--- src/rtl/bus_arb_pkg.sv ---
// Shared types for the two-cache system bus arbiter.
// Holds the FSM state, the owner encoding and the tag bit that marks a read.
package bus_arb_pkg;

  typedef enum logic [1:0] {
    ST_IDLE = 2'd0,
    ST_REQ  = 2'd1,
    ST_RESP = 2'd2
  } state_t;

  typedef enum logic {
    OWN_I = 1'b0,
    OWN_D = 1'b1
  } owner_t;

  localparam int READ_BIT = 12;

endpackage

--- src/rtl/bus_arbiter_if.sv ---
// Bundle of the cache-side and system-bus-side signals around the arbiter.
// Handshake: a beat moves in a cycle where its cyc and its ack are both high; ack may depend combinationally on cyc.
interface bus_arbiter_if #(
  parameter int BUS_DATA_WIDTH = 64,
  parameter int BUS_TAG_WIDTH  = 13
);

  logic                      i_bid;
  logic                      d_bid;
  logic                      i_grant;
  logic                      d_grant;
  logic                      i_reqcyc;
  logic                      d_reqcyc;
  logic [BUS_DATA_WIDTH-1:0] i_req;
  logic [BUS_DATA_WIDTH-1:0] d_req;
  logic [BUS_TAG_WIDTH-1:0]  i_reqtag;
  logic [BUS_TAG_WIDTH-1:0]  d_reqtag;
  logic                      i_reqack;
  logic                      d_reqack;
  logic                      i_respcyc;
  logic                      d_respcyc;
  logic                      i_respack;
  logic                      d_respack;
  logic                      bus_reqcyc;
  logic [BUS_DATA_WIDTH-1:0] bus_req;
  logic [BUS_TAG_WIDTH-1:0]  bus_reqtag;
  logic                      bus_reqack;
  logic                      bus_respcyc;
  logic                      bus_respack;

  // Arbiter side.
  modport slave (
    input  i_bid, d_bid, i_reqcyc, d_reqcyc, i_req, d_req, i_reqtag, d_reqtag,
    input  i_respack, d_respack, bus_reqack, bus_respcyc,
    output i_grant, d_grant, i_reqack, d_reqack, i_respcyc, d_respcyc,
    output bus_reqcyc, bus_req, bus_reqtag, bus_respack
  );

  // Caches plus system bus, as seen by whoever drives the arbiter.
  modport master (
    output i_bid, d_bid, i_reqcyc, d_reqcyc, i_req, d_req, i_reqtag, d_reqtag,
    output i_respack, d_respack, bus_reqack, bus_respcyc,
    input  i_grant, d_grant, i_reqack, d_reqack, i_respcyc, d_respcyc,
    input  bus_reqcyc, bus_req, bus_reqtag, bus_respack
  );

endinterface

--- src/rtl/bus_arb_rr.sv ---
// Two-way round-robin picker: a lone bidder wins; on a tie the cache that
// did not own the bus last wins.
module bus_arb_rr
  import bus_arb_pkg::*;
(
  input  logic   i_bid,
  input  logic   d_bid,
  input  owner_t last_owner,
  output owner_t winner,
  output logic   valid
);

  always_comb begin
    valid  = i_bid | d_bid;
    winner = OWN_I;
    if (i_bid && d_bid) begin
      winner = (last_owner == OWN_I) ? OWN_D : OWN_I;
    end else if (d_bid) begin
      winner = OWN_D;
    end
  end

endmodule

--- src/rtl/bus_arbiter.sv ---
// Arbitrates the instruction and data caches onto one system bus, one line
// transaction at a time, and muxes request/response handshakes to the owner.
module bus_arbiter
  import bus_arb_pkg::*;
#(
  parameter int BUS_DATA_WIDTH = 64,
  parameter int BUS_TAG_WIDTH  = 13,
  parameter int BEATS          = 8
) (
  input  logic         clk,
  input  logic         reset,
  bus_arbiter_if.slave bus,
  output logic         err,
  output state_t       state_dbg
);

  localparam int CW = $clog2(BEATS) + 1;

  state_t  state_q, state_d;
  owner_t  owner_q, owner_d;
  owner_t  last_q, last_d;
  logic [CW-1:0] cnt_q, cnt_d;
  logic    err_q, err_d;

  owner_t  win;
  logic    win_valid;

  logic                      own_reqcyc;
  logic [BUS_DATA_WIDTH-1:0] own_req;
  logic [BUS_TAG_WIDTH-1:0]  own_reqtag;
  logic                      own_respack;
  logic                      active;
  logic                      in_resp;
  logic                      req_beat;
  logic                      resp_beat;
  logic                      last_beat;

  bus_arb_rr u_rr (
    .i_bid      (bus.i_bid),
    .d_bid      (bus.d_bid),
    .last_owner (last_q),
    .winner     (win),
    .valid      (win_valid)
  );

  assign own_reqcyc  = (owner_q == OWN_I) ? bus.i_reqcyc  : bus.d_reqcyc;
  assign own_req     = (owner_q == OWN_I) ? bus.i_req     : bus.d_req;
  assign own_reqtag  = (owner_q == OWN_I) ? bus.i_reqtag  : bus.d_reqtag;
  assign own_respack = (owner_q == OWN_I) ? bus.i_respack : bus.d_respack;

  assign active    = (state_q != ST_IDLE);
  assign in_resp   = (state_q == ST_RESP);
  assign req_beat  = (state_q == ST_REQ) && own_reqcyc && bus.bus_reqack;
  assign resp_beat = in_resp && bus.bus_respcyc && own_respack;
  assign last_beat = (cnt_q == CW'(BEATS - 1));

  // Everything toward the non-owner stays low; IDLE drives nothing.
  always_comb begin
    bus.i_grant     = 1'b0;
    bus.d_grant     = 1'b0;
    bus.i_reqack    = 1'b0;
    bus.d_reqack    = 1'b0;
    bus.i_respcyc   = 1'b0;
    bus.d_respcyc   = 1'b0;
    bus.bus_reqcyc  = 1'b0;
    bus.bus_req     = '0;
    bus.bus_reqtag  = '0;
    bus.bus_respack = 1'b0;
    if (active) begin
      bus.bus_reqcyc = own_reqcyc;
      bus.bus_req    = own_req;
      bus.bus_reqtag = own_reqtag;
      if (owner_q == OWN_I) begin
        bus.i_grant  = 1'b1;
        bus.i_reqack = bus.bus_reqack;
      end else begin
        bus.d_grant  = 1'b1;
        bus.d_reqack = bus.bus_reqack;
      end
    end
    if (in_resp) begin
      bus.bus_respack = own_respack;
      if (owner_q == OWN_I) bus.i_respcyc = bus.bus_respcyc;
      else                  bus.d_respcyc = bus.bus_respcyc;
    end
  end

  always_comb begin
    state_d = state_q;
    owner_d = owner_q;
    last_d  = last_q;
    cnt_d   = cnt_q;
    // A response beat with no read in its response phase is a protocol error.
    err_d   = err_q | (bus.bus_respcyc & ~in_resp);
    case (state_q)
      ST_IDLE: begin
        if (win_valid) begin
          state_d = ST_REQ;
          owner_d = win;
          last_d  = win;
          cnt_d   = '0;
        end
      end
      ST_REQ: begin
        if (req_beat) begin
          if (own_reqtag[READ_BIT]) begin
            state_d = ST_RESP;
            cnt_d   = '0;
          end else if (last_beat) begin
            state_d = ST_IDLE;
            cnt_d   = '0;
          end else begin
            cnt_d = cnt_q + CW'(1);
          end
        end
      end
      ST_RESP: begin
        if (resp_beat) begin
          if (last_beat) begin
            state_d = ST_IDLE;
            cnt_d   = '0;
          end else begin
            cnt_d = cnt_q + CW'(1);
          end
        end
      end
      default: begin
        state_d = ST_IDLE;
        cnt_d   = '0;
      end
    endcase
  end

  always_ff @(posedge clk) begin
    if (reset) begin
      state_q <= ST_IDLE;
      owner_q <= OWN_D;
      last_q  <= OWN_D;
      cnt_q   <= '0;
      err_q   <= 1'b0;
    end else begin
      state_q <= state_d;
      owner_q <= owner_d;
      last_q  <= last_d;
      cnt_q   <= cnt_d;
      err_q   <= err_d;
    end
  end

  assign err       = err_q;
  assign state_dbg = state_q;

endmodule
--- src/flat_wrapper.sv ---
// flat-port wrapper written by rule: the top's interface ports become plain ports
module bus_arbiter_flat import bus_arb_pkg::*;
#(
  parameter int BUS_DATA_WIDTH = 64,
  parameter int BUS_TAG_WIDTH  = 13,
  parameter int BEATS          = 8
)
  (clk, reset, err, state_dbg, bus_i_bid, bus_d_bid, bus_i_reqcyc, bus_d_reqcyc, bus_i_req, bus_d_req, bus_i_reqtag, bus_d_reqtag, bus_i_respack, bus_d_respack, bus_bus_reqack, bus_bus_respcyc, bus_i_grant, bus_d_grant, bus_i_reqack, bus_d_reqack, bus_i_respcyc, bus_d_respcyc, bus_bus_reqcyc, bus_bus_req, bus_bus_reqtag, bus_bus_respack);
  bus_arbiter_if #(.BUS_DATA_WIDTH(BUS_DATA_WIDTH), .BUS_TAG_WIDTH(BUS_TAG_WIDTH)) bus_i ();
  input  logic clk;
  input  logic reset;
  output logic err;
  output state_t state_dbg;
  input wire logic [$bits(bus_i.i_bid)-1:0] bus_i_bid;
  input wire logic [$bits(bus_i.d_bid)-1:0] bus_d_bid;
  input wire logic [$bits(bus_i.i_reqcyc)-1:0] bus_i_reqcyc;
  input wire logic [$bits(bus_i.d_reqcyc)-1:0] bus_d_reqcyc;
  input wire logic [$bits(bus_i.i_req)-1:0] bus_i_req;
  input wire logic [$bits(bus_i.d_req)-1:0] bus_d_req;
  input wire logic [$bits(bus_i.i_reqtag)-1:0] bus_i_reqtag;
  input wire logic [$bits(bus_i.d_reqtag)-1:0] bus_d_reqtag;
  input wire logic [$bits(bus_i.i_respack)-1:0] bus_i_respack;
  input wire logic [$bits(bus_i.d_respack)-1:0] bus_d_respack;
  input wire logic [$bits(bus_i.bus_reqack)-1:0] bus_bus_reqack;
  input wire logic [$bits(bus_i.bus_respcyc)-1:0] bus_bus_respcyc;
  output wire logic [$bits(bus_i.i_grant)-1:0] bus_i_grant;
  output wire logic [$bits(bus_i.d_grant)-1:0] bus_d_grant;
  output wire logic [$bits(bus_i.i_reqack)-1:0] bus_i_reqack;
  output wire logic [$bits(bus_i.d_reqack)-1:0] bus_d_reqack;
  output wire logic [$bits(bus_i.i_respcyc)-1:0] bus_i_respcyc;
  output wire logic [$bits(bus_i.d_respcyc)-1:0] bus_d_respcyc;
  output wire logic [$bits(bus_i.bus_reqcyc)-1:0] bus_bus_reqcyc;
  output wire logic [$bits(bus_i.bus_req)-1:0] bus_bus_req;
  output wire logic [$bits(bus_i.bus_reqtag)-1:0] bus_bus_reqtag;
  output wire logic [$bits(bus_i.bus_respack)-1:0] bus_bus_respack;
  assign bus_i.i_bid = bus_i_bid;
  assign bus_i.d_bid = bus_d_bid;
  assign bus_i.i_reqcyc = bus_i_reqcyc;
  assign bus_i.d_reqcyc = bus_d_reqcyc;
  assign bus_i.i_req = bus_i_req;
  assign bus_i.d_req = bus_d_req;
  assign bus_i.i_reqtag = bus_i_reqtag;
  assign bus_i.d_reqtag = bus_d_reqtag;
  assign bus_i.i_respack = bus_i_respack;
  assign bus_i.d_respack = bus_d_respack;
  assign bus_i.bus_reqack = bus_bus_reqack;
  assign bus_i.bus_respcyc = bus_bus_respcyc;
  assign bus_i_grant = bus_i.i_grant;
  assign bus_d_grant = bus_i.d_grant;
  assign bus_i_reqack = bus_i.i_reqack;
  assign bus_d_reqack = bus_i.d_reqack;
  assign bus_i_respcyc = bus_i.i_respcyc;
  assign bus_d_respcyc = bus_i.d_respcyc;
  assign bus_bus_reqcyc = bus_i.bus_reqcyc;
  assign bus_bus_req = bus_i.bus_req;
  assign bus_bus_reqtag = bus_i.bus_reqtag;
  assign bus_bus_respack = bus_i.bus_respack;
  bus_arbiter #(.BUS_DATA_WIDTH(BUS_DATA_WIDTH), .BUS_TAG_WIDTH(BUS_TAG_WIDTH), .BEATS(BEATS)) u_core (.clk(clk), .reset(reset), .bus(bus_i), .err(err), .state_dbg(state_dbg));
endmodule
--- config.mk ---
export PLATFORM = ihp-sg13g2
export DESIGN_NAME = bus_arbiter_flat
export DESIGN_NICKNAME = d
export VERILOG_FILES = /design/src/rtl/bus_arb_pkg.sv /design/src/rtl/bus_arbiter_if.sv /design/src/rtl/bus_arb_rr.sv /design/src/rtl/bus_arbiter.sv /design/src/flat_wrapper.sv
export SDC_FILE = /design/constraint.sdc
export NUM_CORES = 1
export LEC_CHECK = 0
export BUFFER_PORTS_ARGS = -buffer_cell sg13g2_buf_4
export CORE_ASPECT_RATIO = 0.75
export CORE_UTILIZATION = 39
export CTS_BUF_LIST = sg13g2_buf_4
export DETAILED_ROUTE_END_ITERATION = 10
export PLACE_DENSITY = 0.95
export SLEW_MARGIN = 20
export SYNTH_ARGS = -nofsm -noshare
export SYNTH_HDL_FRONTEND = slang
export SYNTH_SLANG_ARGS = --single-unit
--- constraint.sdc ---
create_clock -name clk -period 2.2 [get_ports clk]
set_input_delay 0.11 -clock clk [delete_from_list [all_inputs] [get_ports clk]]
set_output_delay 0.11 -clock clk [all_outputs]
set_load 0.02 [all_outputs]
# Word-level counts from Yosys, hierarchy flattened
# Cells that the tools add are included.
# totals
register_bits	8
inputBits	164
word_cells	58
# classes
muxes	34
reduce_logical	9
n_eq_ne	6
bitwise_logic	4
addsub	1
# ops
op	n
$mux 64	2
$mux 13	2
$mux 4	5
$mux 1	18
$pmux 4 s3	1
$mux 2	5
$pmux 2 s3	1
$logic_and 1x1->1	5
$add 4x1->4 const B	1
$eq 4x3->1 const B	1
$ne 2x2->1 const B	2
$reduce_and 3->1	1
$eq 2x1->1 const B	1
$eq 2x2->1 const B	1
$logic_not 2->1	1
$ne 2x1->1 const B	1
$or 1x1->1	2
$reduce_and 2->1	1
$reduce_bool 2->1	1
$and 1x1->1	1
$not 1->1	1

# Longest topological paths before layout
# Gate-level depths: netlist (run 1).
# logic_depth
ltp_word	5
depth_mapped	7

# Hierarchy
# From an unflattened synthesis (run 1), not the netlist that was laid out.
# hier_totals
hier_cells	330
hier_area_um2	3146.1
# by_module_without_submodules
mod	instances	cells_per_inst	seq_area_each_um2	area_per_inst_um2
bus_arbiter	1	327	391.9	3122.5
bus_arb_rr	1	3	0.0	23.6

# Worst setup path before layout (run 1)
# Ideal clock, no wire load.
# synth_timing
path_kind	register to register
start	reg u_core.owner_q
end	reg u_core.state_q[1], in the netlist u_core.state_dbg[1]
n_path_buf	2
path_stages_with_launch	8
period_less_slack_ps	1087
t_arrival_ps	948
slack_ps	1113
setup_ps	139
path_cell_list	dfrbpq_1 buf_8 mux2_1 a221oi_1 or2_1 buf_8 a221oi_1 nor4_1
# synth_via
elab_chain_cells	5
# synth_rtl
item	line_no	text
start, declared	bus_arbiter.sv:20	owner_t owner_q, owner_d;
start signal, assigned	bus_arbiter.sv:143	owner_q <= owner_d;
$mux 1	bus_arbiter.sv:46	assign own_reqcyc = (owner_q == OWN_I) ? bus.i_reqcyc : bus.d_reqcyc;
$logic_and 1x1->1 (2 in series)	bus_arbiter.sv:53	assign req_beat = (state_q == ST_REQ) && own_reqcyc && bus.bus_reqack;
$ne 2x1->1 (no source line)	n/a	
$reduce_and 3->1 (no source line)	n/a	
end signal, assigned	bus_arbiter.sv:142	state_q <= state_d;
end, declared	bus_arbiter.sv:19	state_t state_q, state_d;
# Several ways; a longest one is shown, not always the timed one. The select of a mux whose other input is x is not followed.
# A chain may end at the register's enable or synchronous reset.

# Worst setup path in the final report (run 1)
# layout_timing
start	reg u_core.owner_q
end	out bus_bus_req[32]
# layout_via
elab_chain_cells	2
# layout_rtl
item	line_no	text
$mux 64	bus_arbiter.sv:47	assign own_req = (owner_q == OWN_I) ? bus.i_req : bus.d_req;
$mux 64	bus_arbiter.sv:69	if (active) begin
end, declared	flat_wrapper.sv:33	output wire logic [$bits(bus_i.bus_req)-1:0] bus_bus_req;
# No other way between the ends.

==> metrics.txt, run 1 <==
first-pass GRT wire length=22,400 µm; r2r startpoint=u_core.owner_q; initial core utilization=40.2%; final hold vios=0; Tap Count=0; Seq. cell area=between 300 and 400 µm²; Commonest cells post-synth=a21oi_1, nand2_1, nand2b_1, buf_1; startpoint types=flop; Max clock buf depth=2; First-pass DRT Iterations=4; VDD IR max=approximately 4500 µV; initial antenna violation count=0; Worst Setup EP=bus_bus_req[32]; share of power burned in registers=10.3%; Residual DRC=0; Netlist cell types=21; RR Endpoint=u_core.cnt_q[1]; die area=~16,000 µm²; NumNets Final=about 770; share of cells above drive strength 1=around 43%; DP Worst Slack=~0.83 ns; number of global-route vias before repair=between 3,000 and 4,000; initial DRC count=about 150; Avg Inst Size Synth=~9.7 µm²; skew final=approximately 0.0058 ns; worst reg2reg setup slack=0.85 ns; switching pwr=1.15 mW; # resized after CTS=0; P_int=1.30 mW; RSZ-0062 raised after global routing=false; top-area cell type share of the netlist area=24.0%; top-count cell post-synth=a21oi_1; aggregate global-route resource usage=about 13%; drt wl/cell=roughly 26 µm; GP Congestion=0.622; Vias=~3,100; setup violators final=0; Metal3 Resource Use GR=20.6%; Die W=roughly 140 µm; kind of critical path=reg -> out; Primary FF master, synth=dfrbpq_1; die height=approximately 110 µm; clock sink count=8; Metal4 usage=0%; Slowest cell on crit path=dfrbpq_1; Worst path max stage delay=approximately 0.25 ns; critical path data required time=2.09 ns; sw frac=46.8%; Yosys warning count=1; Final Max Tran Viols=0; Ant. Diodes=0; Setup WS post-layout=between 0.6 and 0.7 ns; # H-tree levels=1; Max Cap Viol=0; Metal2 Resource Use GR=between 30% and 40%; status=completed; io pins=252; Clock Latency Late Sink=0.16 ns; Max Fclk=about 0.64 GHz; # Post-CTS Setup Buffers=0; #FFs+latches synth=8; Tcrit/Tclk final=70.7%; actual slew at the worst max-slew pin=between 0.2 and 0.25 ns; clock power share=about 3.4%; max_slew headroom=between 90% and 100%; Comb power frac=approximately 86%; reg2reg path depth=6; Post-Route WL=15,500 µm; CTS tree=done; shortest period the worst path allows=around 1.6 ns; ranking of synthesized cells by area=a21oi_1, nand2b_1, nand2_1; Multi-input gate area=2480 µm²; Syn-to-layout area delta=122%; GRT busiest layer=Metal2; filler cell count=283; pins over their fanout limit=0; clock root buffer=buf_4; mapped cell area=3140 µm²; total CTS buffers=3; crit-path cells=buf_2 > buf_1 > buf_1 > buf_1 > buf_1 > nand2_1 > a21oi_1 > buf_4; Hold-fix buffers, CTS=0; Core Area=slightly below 8000 µm²; Reg clk slew, reported paths=around 0.04 ns; Synth area leader=a21oi_1; row cnt=20; DPL Wire Length=14,200 µm; total gr overflow=0; largest net degree at the start of global routing=9; worst hold path class=in -> reg; sequential area share after synthesis=approximately an eighth; vias per inst=just over 5; critical path fanouts, max=8; Worst EP arrival=approximately 1.5 ns; CP startpoint=u_core.owner_q; final setup TNS=0 ns; Routed Antenna Nets=0; PortBufs=251; Power Dens Cells=approximately 350 nW/µm²; total leakage power=142 nW; cell count after synthesis=~330; Worst Setup End Kind=primary output; crit-path most repeated cell=buf_1
-- flip-flops by register name (all words and copies together) (netlist names) --
name / cells
u_core.cnt_q: 4
u_core.state_dbg: 2
u_core.err: 1
u_core.owner_q: 1
-- how the worst min path moves through the flow --
stage	startpoint	end	slack, ns	cells after the start
CTS	reset	u_core.cnt_q[0]	0.10	2
finish	reset	u_core.cnt_q[0]	0.10	2
detailed placement	u_core.cnt_q[3]	u_core.cnt_q[3]	0.27	2
floorplan	reset	u_core.cnt_q[0]	0.16	1
global placement	u_core.cnt_q[3]	u_core.cnt_q[3]	0.26	2
global route	reset	u_core.cnt_q[0]	0.11	2
-- cells by family (layout without fill, tap and decap cells) --
group	after synthesis	count (layout)	share of synthesized area, %
other	1	8	0.231
AOI/OAI and AO/OA	92	92	27.4
muxes	3	3	1.74
and+or+nand+nor	189	189	50.0
buffers and inverters	32	301	8.21
DFF	8	8	12.5
-- cells in the final DEF, fill, tap and decap left out, drive strengths merged --
| cell | synthesis | layout |
|---|---|---|
| a21o | 2 | 2 |
| a21oi | 83 | 83 |
| a221oi | 3 | 3 |
| and2 | 5 | 5 |
| and3 | 2 | 2 |
| buf | 28 | 297 |
| dfrbpq | 8 | 8 |
| inv | 4 | 4 |
| mux2 | 3 | 3 |
| nand2 | 80 | 80 |
| nand2b | 80 | 80 |
| nand3 | 2 | 2 |
| nand3b | 1 | 1 |
| nor2 | 8 | 8 |
| nor2b | 3 | 3 |
| nor3 | 4 | 4 |
| nor4 | 1 | 1 |
| o21ai | 4 | 4 |
| or2 | 3 | 3 |
| tiehi | 1 | 8 |
-- cell type report --
cell class                      count  share of cell area, %
Clock buffer                        3                  0.626
Inverter                            4                  0.313
Multi-Input combinational cell    284                   35.7
Sequential cell                     8                   5.64
Tie cell                            8                  0.835
Timing Repair Buffer              294                   56.9
-- stage by stage --
stage	util [%]	area, µm²	hold WS, ns	power, mW	std cells
finish	89.1	6950	0.104	2.45	601
global route	89.1	6950	0.109	2.61	601
CTS	89.1	6950	0.103	2.46	601
detailed placement	88.6	6910	0.268	2.36	598
global placement	88.6	6910	0.264	2.31	598
floorplan	-	3190	0.163	1.31	332
-- worst max-delay path: cells and delay by family (launching register included) --
kind | cells | cell delay (ns)
buf+inv | 6 | 0.86
compound gates | 1 | 0.09
simple gates | 1 | 0.07
flops | 1 | 0.25
-- metal layers --
| layer | wire length (µm) | up-vias |
|---|---|---|
| Metal5 | 1 | - |
| Metal4 | 524 | 2 |
| Metal3 | 6990 | 94 |
| Metal2 | 7930 | 1349 |
| Metal1 | - | 1613 |
-- power groups by stage --
stage	Combinational (mW)	Clock (mW)	Sequential [mW]
finish	2.11	0.0827	0.253
floorplan	1.04	0	0.267
global route	2.26	0.0930	0.256
detailed placement	2.11	0	0.254
CTS	2.12	0.0849	0.252
global placement	2.06	0	0.252
No activity file was read; power rests on OpenSTA's default activity.
==> run 2, diff against run 1 <==
--- a/config.mk
+++ b/config.mk
@@ -7,10 +7,10 @@
 export LEC_CHECK = 0
 export BUFFER_PORTS_ARGS = -buffer_cell sg13g2_buf_4
 export CORE_ASPECT_RATIO = 0.75
-export CORE_UTILIZATION = 39
+export CORE_UTILIZATION = 33
 export CTS_BUF_LIST = sg13g2_buf_4
 export DETAILED_ROUTE_END_ITERATION = 10
-export PLACE_DENSITY = 0.95
+export PLACE_DENSITY = 0.9
 export SLEW_MARGIN = 20
 export SYNTH_ARGS = -nofsm -noshare
 export SYNTH_HDL_FRONTEND = slang
==> constraint.sdc (replaced) <==
create_clock -name clk -period 1.4 [get_ports clk]
set_input_delay 0.07 -clock clk [delete_from_list [all_inputs] [get_ports clk]]
set_output_delay 0.07 -clock clk [all_outputs]
set_load 0.02 [all_outputs]
==> metrics.txt, run 2 (same netlist as run 1, synthesis figures left out) <==
Worst EP arrival=1.26 ns (-0.19 ns); initial DRC count=92 (-37%); Clock Latency Late Sink=0.16 ns (about the same); Routed Antenna Nets=0 (unchanged); CP bufs+invs=5 (-1); Worst path max stage delay=0.25 ns (about the same); r2r startpoint=u_core.owner_q; total gr overflow=0 (unchanged); critical path data required time=1.33 ns (-0.76 ns); Slowest cell on crit path=dfrbpq_1; skew final=0.00283 ns (-0.00298 ns); Tcrit/Tclk final=a little over nine tenths; hold endpoint=u_core.cnt_q[0]; total CTS buffers=3 (unchanged); # Post-CTS Setup Buffers=0 (unchanged); kind of critical path=reg -> out; row cnt=21 (+5.0%); GP Congestion=0.632 (+1.6%); final setup TNS=0 ns (unchanged); DPL Wire Length=14,100 µm (-0.95%); aggregate global-route resource usage=11.2% (-1.7 points); Vias=2,930 (-4.2%); DP Worst Slack=0.151 ns (-0.683 ns); Max Cap Viol=0 (unchanged); pins over their fanout limit=0 (unchanged); Multi-input gate area=2480 µm² (unchanged); total leakage power=196 nW (+38%); Biggest register=u_core.cnt_q; CTS tree=done; die height=119 µm (+6.0%); Setup WS post-layout=0.0737 ns (-0.570 ns); commonest non-fill, non-tap cell in the layout=buf_4; clock root buffer=buf_4; largest net degree at the start of global routing=9 (unchanged); setup violators final=0 (unchanged); hold wc startpoint=reset; max_slew headroom=90.7% (about the same); critical path fanouts, max=8 (unchanged); Ant. Diodes=0 (unchanged); Core Area=8920 µm² (+14%); share of cells above drive strength 1=44.8% (+2.2 points); initial core utilization=35.2% (-5.0 points); worst reg2reg setup slack=0.17 ns (-0.68 ns); Post-Route WL=15,200 µm (-1.7%); overall power=3.85 mW (+57%); RR Endpoint=u_core.state_dbg[1]; RSZ-0062 raised after global routing=false; # resized after CTS=4 (+4); Final Max Tran Viols=0 (unchanged); First-pass DRT Iterations=4 (unchanged); Worst Setup End Kind=primary output; WHS=0.0647 ns (-0.0392 ns); actual slew at the worst max-slew pin=0.233 ns (-0.000536 ns); clock sink count=8 (unchanged); Residual DRC=0 (unchanged); filler cell count=437 (+54%); initial antenna violation count=0 (unchanged); Reg clk slew, reported paths=0.04 ns (about the same); Syn-to-layout area delta=123%; crit-path most repeated cell=buf_2; Seq. cell area=392 µm² (unchanged); most frequent cells in the layout=buf_4, a21oi_1, nand2_1, nand2b_1, buf_1; Crit path max-delay family=buffers and inverters; drt wl/cell=25.3 µm (-1.7%); vias per inst=4.88 (-4.2%); # H-tree levels=1 (unchanged); number of global-route vias before repair=3,063 (+0.96%); Max clock buf depth=2 (unchanged); die area=17,600 µm² (+13%); NumNets Final=767 (unchanged); max reg flops=4 (unchanged); PortBufs=251 (unchanged); Power Dens Cells=551 nW/µm² (+57%); status=completed; WHS Path Cells=2 (unchanged); startpoint types=flop; Tap Count=0 (unchanged); worst hold path class=in -> reg; final hold vios=0 (unchanged); Max Fclk=approximately 0.75 GHz; first-pass GRT wire length=22,200 µm (-0.90%); VDD IR max=9400 µV (+110%); reg2reg path depth=5 (-1); shortest period the worst path allows=1.33 ns; Die W=148 µm (+6.5%); crit-path cells=buf_2 > buf_2 > buf_1 > buf_2 > nand2_1 > a21oi_1 > buf_4; Hold-fix buffers, CTS=0 (unchanged); io pins=252 (unchanged)
-- run 2: how the worst max path moves through the flow --
stage	startpoint	endpoint	slack, ns	cells after the start
global placement	u_core.owner_q	bus_bus_req[33]	0.22	7
CTS	u_core.owner_q	bus_bus_req[32]	0.004	7
detailed placement	u_core.owner_q	bus_bus_req[32]	0.15	7
finish	u_core.owner_q	bus_bus_req[32]	0.07	7
global route	u_core.owner_q	bus_bus_req[54]	0.001	7
floorplan	u_core.owner_q	u_core.state_dbg[1]	0.31	7
-- run 2: routing by layer --
metal   wire, µm  up-vias  track usage [%]
Metal1         -     1610                -
Metal2      8120     1272             28.4
Metal3      6810       48             17.8
Metal4       260        0                0
Metal5         0        -                0
-- run 2: cell type report --
| class | instances | area share, % |
|---|---|---|
| Clock buffer | 3 | 0.624 |
| Inverter | 4 | 0.312 |
| Multi-Input combinational cell | 284 | 35.5 |
| Sequential cell | 8 | 5.61 |
| Tie cell | 8 | 0.831 |
| Timing Repair Buffer | 294 | 57.1 |
-- run 2: power by group --
group          switching, mW  internal, mW
clock network         0.0500        0.0782
logic                   1.69          1.63
registers             0.0433         0.369
total                   1.78          2.07
-- run 2: through the flow --
step	utilization [%]	instance area, µm²	cells
floorplan	-	3190	332
global placement	77.5	6910	598
detailed placement	77.5	6910	598
CTS	78.1	6960	601
global route	78.3	6980	601
finish	78.3	6980	601
==> run 3, diff against run 2 <==
--- a/config.mk
+++ b/config.mk
@@ -11,6 +11,7 @@
 export CTS_BUF_LIST = sg13g2_buf_4
 export DETAILED_ROUTE_END_ITERATION = 10
 export PLACE_DENSITY = 0.9
+export REMOVE_ABC_BUFFERS = 1
 export SLEW_MARGIN = 20
 export SYNTH_ARGS = -nofsm -noshare
 export SYNTH_HDL_FRONTEND = slang
==> constraint.sdc (replaced) <==
create_clock -name clk -period 1.2 [get_ports clk]
set_input_delay 0.06 -clock clk [delete_from_list [all_inputs] [get_ports clk]]
set_output_delay 0.06 -clock clk [all_outputs]
set_load 0.02 [all_outputs]
==> metrics.txt, run 3 (same netlist as run 1, synthesis figures left out) <==
status=finished with violations; failing checks=setup timing; First-pass DRT Iterations=4 (unchanged); worst reg2reg setup slack=-0.01 ns (-0.18 ns); total gr overflow=0 (unchanged); drt wl/cell=28.1 µm (+11%); fin util=80.6% (+2.3 points); Max Fclk=0.824 GHz; total leakage power=194 nW (-0.93%); die height=119 µm (unchanged); RSZ-0062 raised after global routing=true; Ant. Diodes=0 (unchanged); Worst path max stage delay=0.23 ns (-0.02 ns); VDD IR max=10,900 µV (+16%); # H-tree levels=1 (unchanged); die area=17,600 µm² (unchanged); Die W=148 µm (unchanged); kind of critical path=reg -> reg; Clock Latency Late Sink=0.17 ns (about the same); Syn-to-layout area delta=129%; Reg clk slew, reported paths=0.04 ns (about the same); RR Endpoint=u_core.cnt_q[1]; Placed Instance Area=6970 µm² (+0.87%); shortest period the worst path allows=roughly 1.2 ns; Slowest cell on crit path=dfrbpq_2; Residual DRC=0 (unchanged); critical path data required time=1.24 ns (-0.09 ns); most frequent cells in the layout=buf_4, a21oi_1, nand2_1, nand2b_1; Final Max Tran Viols=0 (unchanged); r2r startpoint=u_core.owner_q; largest net degree at the start of global routing=9 (unchanged); max_slew headroom=92.5% (+1.8 points); critical path fanouts, max=7 (-1); Max Cap Viol=0 (unchanged); DPL Wire Length=15,300 µm (+8.8%); crit-path cells=buf_1 > mux2_1 > nand2b_1 > a221oi_1 > buf_2 > nand3b_1 > a21oi_1; Setup WS post-layout=-0.0135 ns (-0.0872 ns); Comb power frac=86.5% (+0.5 points); Worst Setup EP=u_core.cnt_q[1]; Max clock buf depth=2 (unchanged); Core Area=8920 µm² (unchanged); CP startpoint=u_core.owner_q; initial DRC count=126 (+37%); share of power burned in registers=10.3% (-0.4 points); sw frac=46.0% (-0.23 points); total CTS buffers=3 (unchanged); initial core utilization=35.2% (unchanged); Biggest register=u_core.cnt_q; Worst Setup End Kind=flop; vias per inst=5.24 (+7.4%); first-pass GRT wire length=23,800 µm (+7.2%); commonest non-fill, non-tap cell in the layout=buf_4; Worst EP arrival=1.26 ns (about the same); aggregate global-route resource usage=12.3% (+1.1 points); initial antenna violation count=0 (unchanged); Power Dens Cells=670 nW/µm² (+21%); cell area after layout=7190 µm² (+2.9%); CTS tree=done; reg2reg path depth=7 (+2); setup violators final=1 (+1); Routed Antenna Nets=0 (unchanged); Metal2 Resource Use GR=30.6% (+2.3 points); clock root buffer=buf_4; worst hold path class=in -> reg; P_int=2.60 mW (+25%); row cnt=21 (unchanged); Inst Count DP=601 (+0.50%); PortBufs=251 (unchanged); final non-filler cell total=609 (+1.3%); pins over their fanout limit=0 (unchanged); switching pwr=2.21 mW (+24%); startpoint types=flop; max reg flops=4 (unchanged); io pins=252 (unchanged); clock power share=3.2% (about the same); NumNets Final=775 (+1.0%); Metal4 usage=0.344% (+0.34 points); Post-Route WL=17,100 µm (+13%); Hold-fix buffers, CTS=0 (unchanged); Tap Count=0 (unchanged); skew final=0.00104 ns (-0.00179 ns); share of cells above drive strength 1=47.9% (+3.2 points); Tcrit/Tclk final=101%; filler cell count=396 (-9.4%); final hold vios=0 (unchanged); clock sink count=8 (unchanged); GP Congestion=0.643 (+1.8%); GRT busiest layer=Metal2; Vias=3,189 (+8.8%); number of global-route vias before repair=3,083 (+0.65%); Metal3 Resource Use GR=19.8% (+2.0 points); WHS=0.0579 ns (-0.00686 ns); actual slew at the worst max-slew pin=0.187 ns (-0.0462 ns)
[run 3: cell types whose count changed in the layout (fill, tap and decap cells not counted), sizes merged]
cell,before,now
buf,297,305
[run 3: metrics by stage]
step / worst slack, ns / setup TNS [ns] / power, mW
after floorplan: -1.18 / -87.46 / 2.20
after global placement: 0.105 / 0 / 4.38
after detailed placement: 0.0413 / 0 / 4.47
after CTS: -0.0194 / -0.158 / 4.64
after global routing: -0.0916 / -0.272 / 5.11
final: -0.0135 / -0.0135 / 4.81
[run 3: layout make-up]
type	count	area [µm²]	area share, %
multi-input combinational	284	2500	34.8
clock buffer	3	43.5	0.606
sequential	8	396	5.51
timing repair buffer	302	4170	58.0
inverter	4	21.8	0.303
tie	8	58.1	0.808
[run 3: what timing repair did]
item,4_1_cts,5_1_grt
resized for setup,6,29
setup endpoints to repair,52,65
setup buffers,0,5
pin swaps,0,6
endpoints found under the hold margin,0,0
[run 3: per-layer routing]
layer	wire length (µm)	part of all wire (%)
Metal2	8630	50
Metal3	7820	46
Metal5	0	0
Metal4	676	3.9
[run 3: worst max-delay path, delay by kind of cell (launching register included)]
family	cells	cell delay [ns]
AND/OR/NAND/NOR	2	0.18
multiplexers	1	0.17
flip-flops	1	0.23
buffers and inverters	2	0.24
AO/OA/AOI/OAI	2	0.27
[run 3: power groups by stage]
stage / Clock, mW / Sequential [mW] / Combinational, mW
2_1_floorplan: 0 / 0.589 / 1.61
3_3_place_gp: 0 / 0.484 / 3.90
3_5_place_dp: 0 / 0.488 / 3.98
4_1_cts: 0.155 / 0.486 / 4.00
5_1_grt: 0.172 / 0.506 / 4.43
6_report: 0.154 / 0.497 / 4.16
[run 3: how the worst min path moves through the flow]
stage,startpoint,end,slack (ns),depth (start not counted)
after floorplan,reset,u_core.cnt_q[0],0.11,1
after global placement,reset,u_core.cnt_q[1],0.23,2
after detailed placement,reset,u_core.cnt_q[1],0.23,2
after CTS,reset,u_core.cnt_q[1],0.06,2
after global routing,reset,u_core.cnt_q[1],0.05,2
final,reset,u_core.cnt_q[2],0.06,2
